File: src/rtl/div_pkg.sv
// Shared definitions for the sequential divider: FSM state encoding,
// iteration count and a few 32-bit constants used for the special cases.
package div_pkg;

  typedef enum logic [2:0] {
    IDLE  = 3'd0,
    ABS_A = 3'd1,
    ABS_B = 3'd2,
    RUN   = 3'd3,
    FIX_Q = 3'd4,
    FIX_R = 3'd5,
    DONE  = 3'd6
  } state_t;

  // One RUN cycle per quotient bit
  localparam int ITER  = 32;
  localparam int CNT_W = 5;

  localparam logic [31:0] INT_MIN  = 32'h8000_0000;
  localparam logic [31:0] ALL_ONES = 32'hFFFF_FFFF;

  // Last RUN iteration index, expressed in counter width
  localparam logic [CNT_W-1:0] LAST_ITER = CNT_W'(ITER - 1);

endpackage

File: src/rtl/add32.sv
// 32-bit adder with carry-in, carry-out and signed overflow flag.
// The only arithmetic element of the divider; every subtraction and
// negation is expressed as an addition with inverted operand and cin=1.
module add32 (
  input  logic [31:0] a,
  input  logic [31:0] b,
  input  logic        cin,
  output logic [31:0] sum,
  output logic        cout,
  output logic        ovf
);

  logic [32:0] w_full;

  // Plain ripple-free behavioural add; synthesis picks the structure
  always_comb begin
    w_full = {1'b0, a} + {1'b0, b} + {32'd0, cin};
    sum    = w_full[31:0];
    cout   = w_full[32];
    ovf    = (a[31] == b[31]) && (w_full[31] != a[31]);
  end

endmodule

File: src/rtl/div_seq.sv
// Sequential 32-bit integer divider (DIV/DIVU/REM/REMU semantics).
// Restoring division, one quotient bit per cycle, with sign handling done
// by negating operands before and results after the iteration loop.
//
// Handshake: i_start is sampled only while the block is IDLE (o_busy low).
// A request raised while o_busy is high, including the o_valid cycle, is
// dropped. o_valid pulses for one cycle; o_quotient/o_remainder change only
// when a new result is produced and are stable while o_valid is high.
module div_seq
  import div_pkg::*;
#(
  parameter int XLEN = 32
) (
  input  logic            i_clk,
  input  logic            i_reset,
  input  logic            i_start,
  input  logic            i_signed,
  input  logic [XLEN-1:0] i_dividend,
  input  logic [XLEN-1:0] i_divisor,
  output logic            o_busy,
  output logic            o_valid,
  output logic [XLEN-1:0] o_quotient,
  output logic [XLEN-1:0] o_remainder,
  output state_t          o_dbg_state
);

  state_t            r_state;
  state_t            w_state_nxt;

  // r_quo holds the dividend before RUN and shifts into the quotient
  logic [XLEN-1:0]   r_quo;
  logic [XLEN-1:0]   r_rem;
  logic [XLEN-1:0]   r_div;
  logic [XLEN-1:0]   r_out_q;
  logic [XLEN-1:0]   r_out_r;
  logic [CNT_W-1:0]  r_cnt;
  logic              r_signed;
  logic              r_q_neg;
  logic              r_r_neg;

  logic [XLEN-1:0]   w_add_a;
  logic [XLEN-1:0]   w_add_b;
  logic              w_add_cin;
  logic [XLEN-1:0]   w_add_sum;
  logic              w_add_cout;
  logic              w_unused_ovf;

  logic [XLEN-1:0]   w_partial;
  logic              w_accept;
  logic              w_div_zero;
  logic              w_sovf;
  logic              w_special;

  // Partial remainder after the left shift of {rem,quo}
  assign w_partial  = {r_rem[XLEN-2:0], r_quo[XLEN-1]};
  // Carry-out means partial >= divisor; a set pre-shift rem MSB means the
  // 33-bit partial exceeds any 32-bit divisor even if the adder did not carry
  assign w_accept   = w_add_cout | r_rem[XLEN-1];

  assign w_div_zero = (r_div == '0);
  assign w_sovf     = r_signed && (r_quo == INT_MIN) && (r_div == ALL_ONES);
  assign w_special  = w_div_zero | w_sovf;

  // Operand muxing for the single shared adder, selected by state
  always_comb begin
    w_add_a   = '0;
    w_add_b   = '0;
    w_add_cin = 1'b0;
    case (r_state)
      ABS_A: begin
        w_add_a   = ~r_quo;
        w_add_cin = 1'b1;
      end
      ABS_B: begin
        w_add_a   = ~r_div;
        w_add_cin = 1'b1;
      end
      RUN: begin
        w_add_a   = w_partial;
        w_add_b   = ~r_div;
        w_add_cin = 1'b1;
      end
      FIX_Q: begin
        w_add_a   = ~r_quo;
        w_add_cin = 1'b1;
      end
      FIX_R: begin
        w_add_a   = ~r_rem;
        w_add_cin = 1'b1;
      end
      default: begin
        w_add_a   = '0;
        w_add_b   = '0;
        w_add_cin = 1'b0;
      end
    endcase
  end

  add32 u_add32 (
    .a    (w_add_a),
    .b    (w_add_b),
    .cin  (w_add_cin),
    .sum  (w_add_sum),
    .cout (w_add_cout),
    .ovf  (w_unused_ovf)
  );

  // Next-state logic
  always_comb begin
    w_state_nxt = r_state;
    case (r_state)
      IDLE:    if (i_start) w_state_nxt = ABS_A;
      ABS_A:   w_state_nxt = w_special ? DONE : ABS_B;
      ABS_B:   w_state_nxt = RUN;
      RUN:     if (r_cnt == LAST_ITER) w_state_nxt = FIX_Q;
      FIX_Q:   w_state_nxt = FIX_R;
      FIX_R:   w_state_nxt = DONE;
      DONE:    w_state_nxt = IDLE;
      default: w_state_nxt = IDLE;
    endcase
  end

  // State register
  always_ff @(posedge i_clk or negedge i_reset) begin
    if (!i_reset) r_state <= IDLE;
    else          r_state <= w_state_nxt;
  end

  // Iteration counter: cleared on accept, wraps back to 0 after the last RUN
  always_ff @(posedge i_clk or negedge i_reset) begin
    if (!i_reset) begin
      r_cnt <= '0;
    end else if (r_state == IDLE && i_start) begin
      r_cnt <= '0;
    end else if (r_state == RUN) begin
      r_cnt <= r_cnt + 1'b1;
    end
  end

  // Working registers: operand latch, absolute values, iteration, sign fix
  always_ff @(posedge i_clk or negedge i_reset) begin
    if (!i_reset) begin
      r_quo    <= '0;
      r_rem    <= '0;
      r_div    <= '0;
      r_signed <= 1'b0;
      r_q_neg  <= 1'b0;
      r_r_neg  <= 1'b0;
    end else begin
      case (r_state)
        IDLE: begin
          if (i_start) begin
            r_quo    <= i_dividend;
            r_div    <= i_divisor;
            r_rem    <= '0;
            r_signed <= i_signed;
            r_q_neg  <= 1'b0;
            r_r_neg  <= 1'b0;
          end
        end
        ABS_A: begin
          if (r_signed && r_quo[XLEN-1]) r_quo <= w_add_sum;
          r_q_neg <= r_signed & (r_quo[XLEN-1] ^ r_div[XLEN-1]);
          r_r_neg <= r_signed & r_quo[XLEN-1];
        end
        ABS_B: begin
          if (r_signed && r_div[XLEN-1]) r_div <= w_add_sum;
        end
        RUN: begin
          r_rem <= w_accept ? w_add_sum : w_partial;
          r_quo <= {r_quo[XLEN-2:0], w_accept};
        end
        FIX_Q: begin
          if (r_q_neg) r_quo <= w_add_sum;
        end
        FIX_R: begin
          if (r_r_neg) r_rem <= w_add_sum;
        end
        default: begin
          r_quo <= r_quo;
        end
      endcase
    end
  end

  // Result registers: loaded on the edge into DONE so they are valid with o_valid
  always_ff @(posedge i_clk or negedge i_reset) begin
    if (!i_reset) begin
      r_out_q <= '0;
      r_out_r <= '0;
    end else if (r_state == ABS_A && w_special) begin
      // r_quo still holds the untouched dividend here
      r_out_q <= w_div_zero ? ALL_ONES : INT_MIN;
      r_out_r <= w_div_zero ? r_quo : '0;
    end else if (r_state == FIX_R) begin
      r_out_q <= r_quo;
      r_out_r <= r_r_neg ? w_add_sum : r_rem;
    end
  end

  assign o_busy      = (r_state != IDLE);
  assign o_valid     = (r_state == DONE);
  assign o_quotient  = r_out_q;
  assign o_remainder = r_out_r;
  assign o_dbg_state = r_state;

endmodule

File: config.mk
export PLATFORM = ihp-sg13g2
export DESIGN_NAME = div_seq
export DESIGN_NICKNAME = d
export VERILOG_FILES = /design/src/rtl/div_pkg.sv /design/src/rtl/add32.sv /design/src/rtl/div_seq.sv
export SDC_FILE = /design/constraint.sdc
export NUM_CORES = 1
export LEC_CHECK = 0
export BUFFER_PORTS_ARGS = -buffer_cell sg13g2_buf_2
export CAP_MARGIN = 15
export CORE_ASPECT_RATIO = 1.75
export CORE_MARGIN = 24
export CORE_UTILIZATION = 40
export CTS_CLUSTER_DIAMETER = 120
export DETAILED_ROUTE_END_ITERATION = 10
export PLACE_DENSITY_LB_ADDON = 0.05
export SYNTH_ARGS = -nofsm -noshare
export SYNTH_HDL_FRONTEND = slang
export SYNTH_SLANG_ARGS = --single-unit
File: constraint.sdc
create_clock -name i_clk -period 4 [get_ports i_clk]
set_clock_uncertainty 0.05 [all_clocks]
set_input_delay 0 -clock i_clk [delete_from_list [all_inputs] [get_ports i_clk]]
set_output_delay 0 -clock i_clk [all_outputs]
set_load 0.03 [all_outputs]
==> run_results.csv, run 1 <==
group,metric,value,unit
synth,syn-instance-count,1780,
synth,netlist_top_cells_area,"dfrbpq_1 (35%), o21ai_1 (7.9%), buf_1 (6.0%)",
synth,synth_top_area_share,35.2,%
sta,fin_tns_setup,0,ps
cts,htreeDepth,5,
sta,slew_headroom,73.1,%
floorplanning,core_region_area,58500,um^2
cts,post-cts-setup-buffers,0,
sta,slew_violations,0,
global_route,grt_pass1_wl,100000,um
sta,rsz0062_at_grt,"false",
placed_design,place_ws,457,ps
detailed_routing,dr.pass1.iters,5,
worst_setup_path,worstPathMaxFanout,8,
synth,ys_seq_area_share,35.2,%
sta,tightest_slew,676,ps
finish,final_nets,2032,
detailed_routing,num_vias,13413,
detailed_routing,viasPerCell,6.80,
detailed_routing,metal4WireLength,3950,um
cts,numCtsBuffers,49,
synth,syn_nets,1848,
floorplanning,std_cell_rows,84,
global_route,grt-ovfl-total,0,
floorplanning,io_pins,137,
job,cap_violations,0,
detailed_routing,drc_errors,0,
worst_setup_path,crit_path_start_kind,"flop",
sta,drv_fanout,1,
cts,cts_tree,"built",
synth,yosysWarnings,1,
cts,cts.clk_slew.worst_paths,20,ps
global_route,grt_util_all_layers,10.4,%
status,status,"finished with violations",
cts,clkLatencyLatePin,300,ps
synth,syn_area_per_cell,13.4,um^2
global_route,antenna_found_initial,0,
floorplanning,start_util,40.6,%
worst_setup_path,cp-end-kind,"flop",
floorplanning,dieWidth,232,um
global_route,grt_max_degree,17,
worst_setup_path,reg2reg_slack,390,ps
sta,finalCriticalPeriod,3610,ps
sta,hold_viol_final,0,
synth,synth_cell_types,38,
floorplanning,die_area,86100,um^2
worst_setup_path,cp_data_arrival_time,3740,ps
finish,fin_cells,1973,
placed_design,dpl.hpwl,56000,um
sta,fmax,277,MHz
detailed_routing,wl_metal2,34200,um
worst_hold_path,hold_path_class,"input pin to flop",
status,failed_checks,"fanout limit",
sta,setup_ws,388,ps
floorplanning,die_h,371,um
finish,nFillCells,3654,
synth,synth_top_area_cell,"dfrbpq_1",
synth,yosys_register_bits,171,
detailed_routing,drtIter0Drc,979,
detailed_routing,ant_nets,0,
finish,mostFrequentLayoutCells,"o21ai_1 (208), buf_1 (186), dfrbpq_1 (171)",
worst_setup_path,crit_type,"flop to flop",
finish,drive_gt1_share,10.5,%
synth,ys.flop_type,"dfrbpq_1",
worst_setup_path,required,4130,ps
floorplanning,tapCellCount,0,
cts,clk_path_buf_depth,3,
global_route,grt_pass1_vias,13215,
detailed_routing,routed_wl,68600,um
placed_design,dp_cells,1847,
finish,syn_to_final_growth,14.7,%
finish,num_antenna_cells,0,
placed_design,finalWeightedCongestion,0.541,
cts,clock_sinks,171,
cts,cts_root_buf,"buf_16",
sta,fin_crit_sh,90.3,%
detailed_routing,metal3_length,30400,um
placed_design,portBuffers,136,
sta,setup_violations,0,
cts,ctsResizeCount,0,
synth,syn_area,23800,um^2
sta,whs,74.9,ps
detailed_routing,routedWlPerCell,34.7,um
finish,layout_commonest_cell,"o21ai_1",
-- kinds of logic after synthesis --
group / Yosys count / synth area share [%]
xor gates and xnor gates: 38 / 2.32
AOI/OAI and AO/OA: 544 / 23.1
and+or+nand+nor: 617 / 22.5
muxes: 54 / 4.12
DFF: 171 / 35.2
buffers and inverters: 356 / 12.7
-- synthesized netlist by cell type (52+ instances only) --
| cell type | number |
|---|---|
| o21ai_1 | 208 |
| buf_1 | 197 |
| dfrbpq_1 | 171 |
| a21oi_1 | 149 |
| nand2_1 | 143 |
| nor2_1 | 130 |
| a22oi_1 | 107 |
| inv_1 | 97 |
| nand3_1 | 64 |
| mux2_1 | 54 |
| nand2b_1 | 52 |
| nor3_1 | 52 |
-- per-stage QoR --
stage / util [%] / instance area, um^2
final: 46.6 / 27300
after global routing: 46.6 / 27300
after CTS: 46.6 / 27300
after detailed placement: 40.9 / 23900
after global placement: 40.9 / 23900
after floorplan: - / 23800
-- worst paths after layout --
check | cells past startpoint | end | startpoint
hold reg to reg | 2 | o_quotient[30] | o_quotient[30]
setup / recovery | 16 | r_rem[3] | o_dbg_state[0]
min in group asynchronous | 2 | r_div[24] | i_reset
setup reg to reg | 16 | r_rem[3] | o_dbg_state[0]
max in group asynchronous | 6 | o_quotient[8] | i_reset
hold / removal | 5 | o_dbg_state[0] | i_start
-- critical path, cell delays in order (launching register included) --
cell and delay, ps:
dfrbpq_1 250, buf_1 170, buf_1 190, nand2b_1 230, nor3_2 110, a221oi_1 130
o21ai_1 150, nand3b_1 170, a22oi_1 200, nand4_1 350, a221oi_1 440, o21ai_1 180
a21o_1 150, nand2_1 210, buf_4 220, mux2_1 180, a21o_1 120
-- state kept, by name, indices dropped and copies added, names as in the netlist --
register	cells
r_r_neg	1
o_remainder	32
o_quotient	32
r_div	32
r_signed	1
r_q_neg	1
r_quo	32
r_rem	32
r_cnt	5
o_dbg_state	3
-- repair_timing --
item / 4_1_cts / 5_1_grt
endpoints found under the setup margin: 0 / 0
hold buffers: 66 / 0
hold endpoints to repair: 67 / 0
-- final cells by class --
cell class                 count  area, um^2  area share, %
sequential                   171        8380           30.7
inverter                      99         543           1.99
timing repair buffer         390        3690           13.5
clock inverter                11        59.9          0.220
multi-input combinational   1253       12400           45.4
clock buffer                  49        2220           8.15
-- metal layers --
layer | track usage (%) | part of all wire, % | up-vias
Metal1 | - | - | 6628
Metal4 | 0.669 | 5.8 | 5
Metal2 | 25.5 | 50 | 6272
Metal3 | 16.5 | 44 | 508
Metal5 | 0 | 0.070 | -
Power of run 1 is left out: the tool's default activity adds up to more than one toggle a clock period on the data nets, which glitch-free logic cannot reach.
==> inputs of run 2 (changes only) <==
Settings changed: RECOVER_POWER set to 100.
==> run 2 against run 1 <==
The run still ends with fanout limit unresolved. Wire length shrank 0.34%. Die area is the same. Utilization shrank 0.28 points. Register-to-register slack gained 30 ps. Sequential share of layout area grew 0.19 points. Via count shrank 0.43%. Global-route usage is the same. First-iteration DRC count shrank 0.92%. Maximum frequency grew 0.79%. Worst hold slack gained 6.8 ps. Non-clock buffer count is the same. Critical path type unchanged. Critical endpoint unchanged. Largest cell class unchanged.
==> run_results.csv, run 2 (same netlist as run 1, synthesis figures left out) <==
group,metric,value,unit
sta,fin_crit_sh,89.6,%
worst_setup_path,r2r_cells,19,
finish,final_nets,2032,
worst_hold_path,hold_path_class,"input pin to flop",
sta,drv_fanout,1,
worst_hold_path,hp-start,"i_start",
placed_design,portBuffers,136,
worst_setup_path,crit_path_frequent_cell,"buf_1",
finish,design_area,27100,um^2
status,failed_checks,"fanout limit",
floorplanning,die_area,86100,um^2
finish,syn_to_final_growth,14.0,%
floorplanning,tapCellCount,0,
worst_setup_path,slowest_delay,240,ps
worst_setup_path,required,4130,ps
finish,layout_commonest_cell,"buf_1",
cts,clkLatencyLatePin,300,ps
worst_hold_path,min_to,"o_dbg_state[0]",
sta,slew_violations,0,
floorplanning,std_cell_rows,84,
worst_setup_path,cp-end-kind,"flop",
worst_setup_path,crit_path_start_kind,"flop",
sta,finalCriticalPeriod,3580,ps
floorplanning,dieWidth,232,um
placed_design,dpl.hpwl,56000,um
floorplanning,start_util,40.6,%
cts,cts.clk_slew.worst_paths,20,ps
sta,rsz0062_at_grt,"false",
detailed_routing,metal4WireLength,4000,um
sta,whs,81.7,ps
detailed_routing,num_vias,13355,
finish,drive_gt1_share,6.64,%
cts,cts_root_buf,"buf_16",
cts,clock_sinks,171,
cts,clk_path_buf_depth,3,
finish,num_antenna_cells,0,
worst_setup_path,cp_data_arrival_time,3710,ps
cts,cts_tree,"built",
detailed_routing,drtIter0Drc,970,
detailed_routing,routedWlPerCell,34.6,um
detailed_routing,ant_nets,0,
placed_design,finalWeightedCongestion,0.541,
sta,slew_headroom,73.0,%
job,cap_violations,0,
cts,ctsResizeCount,0,
global_route,grt_util_all_layers,10.4,%
global_route,grt_pass1_vias,13215,
finish,utilization,46.3,%
worst_setup_path,timing.rr.start,"o_dbg_state[0]",
cts,numCtsBuffers,49,
detailed_routing,viasPerCell,6.77,
finish,mostFrequentLayoutCells,"buf_1 (256), o21ai_1 (208), dfrbpq_1 (171)",
worst_setup_path,crit_type,"flop to flop",
global_route,antenna_found_initial,0,
placed_design,dpl-instance-area,23900,um^2
status,status,"finished with violations",
detailed_routing,dr.pass1.iters,5,
sta,hold_viol_final,0,
sta,fin_tns_setup,0,ps
detailed_routing,drc_errors,0,
floorplanning,die_h,371,um
detailed_routing,routed_wl,68300,um
detailed_routing,metal3_length,30300,um
global_route,grt_pass1_wl,100000,um
floorplanning,io_pins,137,
sta,setup_violations,0,
worst_setup_path,reg2reg_slack,420,ps
global_route,grt-ovfl-total,0,
worst_setup_path,worstPathMaxFanout,8,
worst_hold_path,whs_path_depth,5,
global_route,grt_max_degree,17,
worst_setup_path,rr_endpoint,"r_rem[3]",
detailed_routing,wl_metal2,34000,um
floorplanning,core_region_area,58500,um^2
worst_setup_path,slowest_stage,"dfrbpq_1",
cts,htreeDepth,5,
worst_setup_path,worstPathCellList,"buf_1, buf_1, buf_1, buf_1, buf_1, buf_1, mux2_1, mux2_1, o21ai_1, nand2b_1, a21oi_1, o21ai_1, o21ai_1, nand2b_1, a21o_1, nand2_1, buf_4, mux2_1, a21o_1",
sta,tightest_slew,676,ps
sta,fmax,279,MHz
[run 2: repair_timing]
action,CTS,global route
setup buffers,0,0
hold buffers,66,0
setup endpoints to repair,0,0
hold endpoints to repair,67,0
[run 2: through the flow]
stage                     setup WS [ps]  cells
after global placement              526   1847
after global routing               45.3   1973
after CTS                           443   1973
final                               417   1973
after detailed placement            457   1847
after floorplan                    1340   1780
[run 2: layer usage]
layer   vias up  part of all wire (%)  track usage, %
Metal5        -                 0.044               0
Metal4        7                   5.9           0.669
Metal3      499                    44            16.5
Metal2     6222                    50            25.5
Metal1     6627                     -               -
[run 2: worst max-delay path by stage]
stage	startpoint	slack [ps]	end	depth (start not counted)
after floorplan	o_dbg_state[1]	1340	r_rem[26]	22
after global placement	o_dbg_state[0]	530	r_rem[0]	20
after detailed placement	o_dbg_state[0]	460	r_div[31]	15
after CTS	o_dbg_state[0]	440	r_div[31]	15
after global routing	o_dbg_state[0]	50	r_rem[12]	16
final	o_dbg_state[0]	420	r_rem[3]	19
[run 2: final cells by class]
| type | count | area (um^2) |
|---|---|---|
| clock inverters | 11 | 59.9 |
| repair buffers | 390 | 3560 |
| flip-flops and latches | 171 | 8380 |
| inverters | 99 | 539 |
| multi-input cells | 1253 | 12400 |
| clock buffers | 49 | 2220 |
| fillers | 3694 | 31400 |
[run 2: critical path: cells and delay by family, from the launching register on]
kind                   cells  cell delay (ps)
AOI/OAI and AO/OA          6              820
buffers and inverters      7             1420
muxes                      3              500
and+or+nand+nor            3              440
DFF                        1              240
Power of run 2 is left out for the same reason.
==> inputs of run 3 (changes only) <==
Settings changed: ABC_CLOCK_PERIOD_IN_PS set to 4000, CORE_UTILIZATION 40 to 66, REMOVE_ABC_BUFFERS set to 1.
==> run 3 against run 2 <==
The flow still finishes with violations (fanout limit). Register-to-register slack worse by 50 ps. Worst setup slack worse by 49 ps. Final cell count is 0.25% lower. Critical path type unchanged. Highest routed layer unchanged.
==> run_results.csv, run 3 (same netlist as run 1, synthesis figures left out) <==
group,metric,value,unit
status,status,"finished with violations",
status,failed_checks,"fanout limit",
worst_hold_path,min_to,"r_div[0]",
cts,numCtsBuffers,49,
floorplanning,io_pins,137,
worst_hold_path,whs_path_depth,4,
sta,drv_fanout,1,
worst_setup_path,cp-end-kind,"flop",
detailed_routing,num_vias,14615,
floorplanning,core_region_area,35100,um^2
placed_design,dpl.hpwl,52900,um
cts,clock_sinks,171,
worst_setup_path,r2r_cells,15,
global_route,antenna_found_initial,0,
cts,htreeDepth,5,
finish,final_nets,2027,
worst_setup_path,rr_endpoint,"r_rem[9]",
worst_setup_path,timing.critical_path.buf_inv,2,
worst_setup_path,required,4200,ps
global_route,grt_util_all_layers,15.8,%
worst_hold_path,hold_path_class,"input pin to flop",
placed_design,portBuffers,136,
cts,post-cts-setup-buffers,0,
worst_setup_path,timing.rr.start,"o_dbg_state[1]",
sta,fin_crit_sh,90.8,%
worst_hold_path,hp-start,"i_divisor[0]",
sta,whs,116,ps
finish,drive_gt1_share,6.76,%
worst_setup_path,worstPathMaxFanout,8,
worst_setup_path,critPathLaunch,"o_dbg_state[1]",
cts,clk_path_buf_depth,3,
worst_setup_path,path_depth,15,
global_route,grt-ovfl-total,0,
worst_setup_path,worstPathCellList,"nand2b_1, nor2_2, buf_1, a221oi_1, o21ai_1, nand3b_1, a22oi_1, nand4_1, a221oi_1, o21ai_1, a21oi_1, nor2_2, buf_1, a21oi_1, o21ai_1",
global_route,grt_pass1_vias,13450,
cts,cts.clk_slew.worst_paths,30,ps
detailed_routing,viasPerCell,7.43,
job,cap_violations,0,
floorplanning,die_h,299,um
worst_setup_path,crit_type,"flop to flop",
floorplanning,die_area,57300,um^2
detailed_routing,routedWlPerCell,34.8,um
floorplanning,start_util,67.7,%
global_route,grt_max_degree,17,
worst_setup_path,reg2reg_slack,370,ps
cts,cts_root_buf,"buf_8",
detailed_routing,drtIter0Drc,1494,
finish,mostFrequentLayoutCells,"buf_1 (250), o21ai_1 (208), dfrbpq_1 (171)",
worst_setup_path,cp_data_arrival_time,3830,ps
worst_setup_path,slowest_delay,340,ps
worst_setup_path,path_delay_family,"compound AO/OA/AOI/OAI gates",
sta,fmax,275,MHz
finish,layout_commonest_cell,"buf_1",
finish,syn_to_final_growth,10.9,%
worst_setup_path,crit_path_start_kind,"flop",
sta,slew_violations,0,
cts,clkLatencyLatePin,380,ps
floorplanning,tapCellCount,0,
floorplanning,dieWidth,191,um
sta,hold_viol_final,0,
worst_setup_path,crit_path_frequent_cell,"o21ai_1",
floorplanning,std_cell_rows,65,
global_route,grt_pass1_wl,102000,um
sta,slew_headroom,66.7,%
placed_design,finalWeightedCongestion,0.652,
sta,finalCriticalPeriod,3630,ps
detailed_routing,ant_nets,0,
sta,setup_violations,0,
sta,tightest_slew,834,ps
finish,num_antenna_cells,0,
detailed_routing,routed_wl,68400,um
detailed_routing,dr.pass1.iters,5,
sta,rsz0062_at_grt,"false",
detailed_routing,drc_errors,0,
worst_setup_path,slowest_stage,"a221oi_1",
cts,cts_tree,"built",
run 3: worst min-delay path: stages:
cell,delay (ps)
dlygate4sd3_1,360
buf_2,80
nand2_1,30
o21ai_1,40
run 3: metal layers:
layer | wire length, um | global-route usage (%) | vias to the layer above
Metal2 | 30700 | 41.2 | 6680
Metal3 | 25800 | 20.7 | 1288
Metal5 | 208 | 0 | -
Metal1 | - | - | 6613
Metal4 | 11700 | 4.02 | 34
run 3: worst max path at each step:
stage	endpoint	slack, ps
after floorplan	o_remainder[29]	-1220
after global placement	r_rem[9]	650
after detailed placement	r_rem[9]	580
after CTS	r_rem[9]	530
after global routing	r_rem[1]	130
final	r_rem[9]	370
run 3: per-stage QoR:
stage,instances,utilization (%),area (um^2),setup WS [ps],TNS (ps)
finish,1968,75.1,26400,367,0
global route,1968,75.1,26400,126,0
CTS,1968,75.5,26500,534,0
detailed placement,1841,67.9,23900,580,0
global placement,1841,67.9,23900,645,0
floorplan,1523,-,21300,-1220,-118430
run 3: final cells by class:
| cell class | instances | area, um^2 |
|---|---|---|
| multi-input cells | 1253 | 12400 |
| fillers | 1698 | 8770 |
| flip-flops and latches | 171 | 8380 |
| repair buffers | 385 | 3530 |
| clock buffers | 49 | 1500 |
| inverters | 99 | 539 |
| clock inverters | 11 | 59.9 |
run 3: timing repair:
item                       in CTS  in global routing
gates resized for setup         0                  0
setup endpoints to repair       0                  0
hold endpoints to repair       74                  0
hold buffers                   67                  0
Power of run 3 is left out for the same reason.
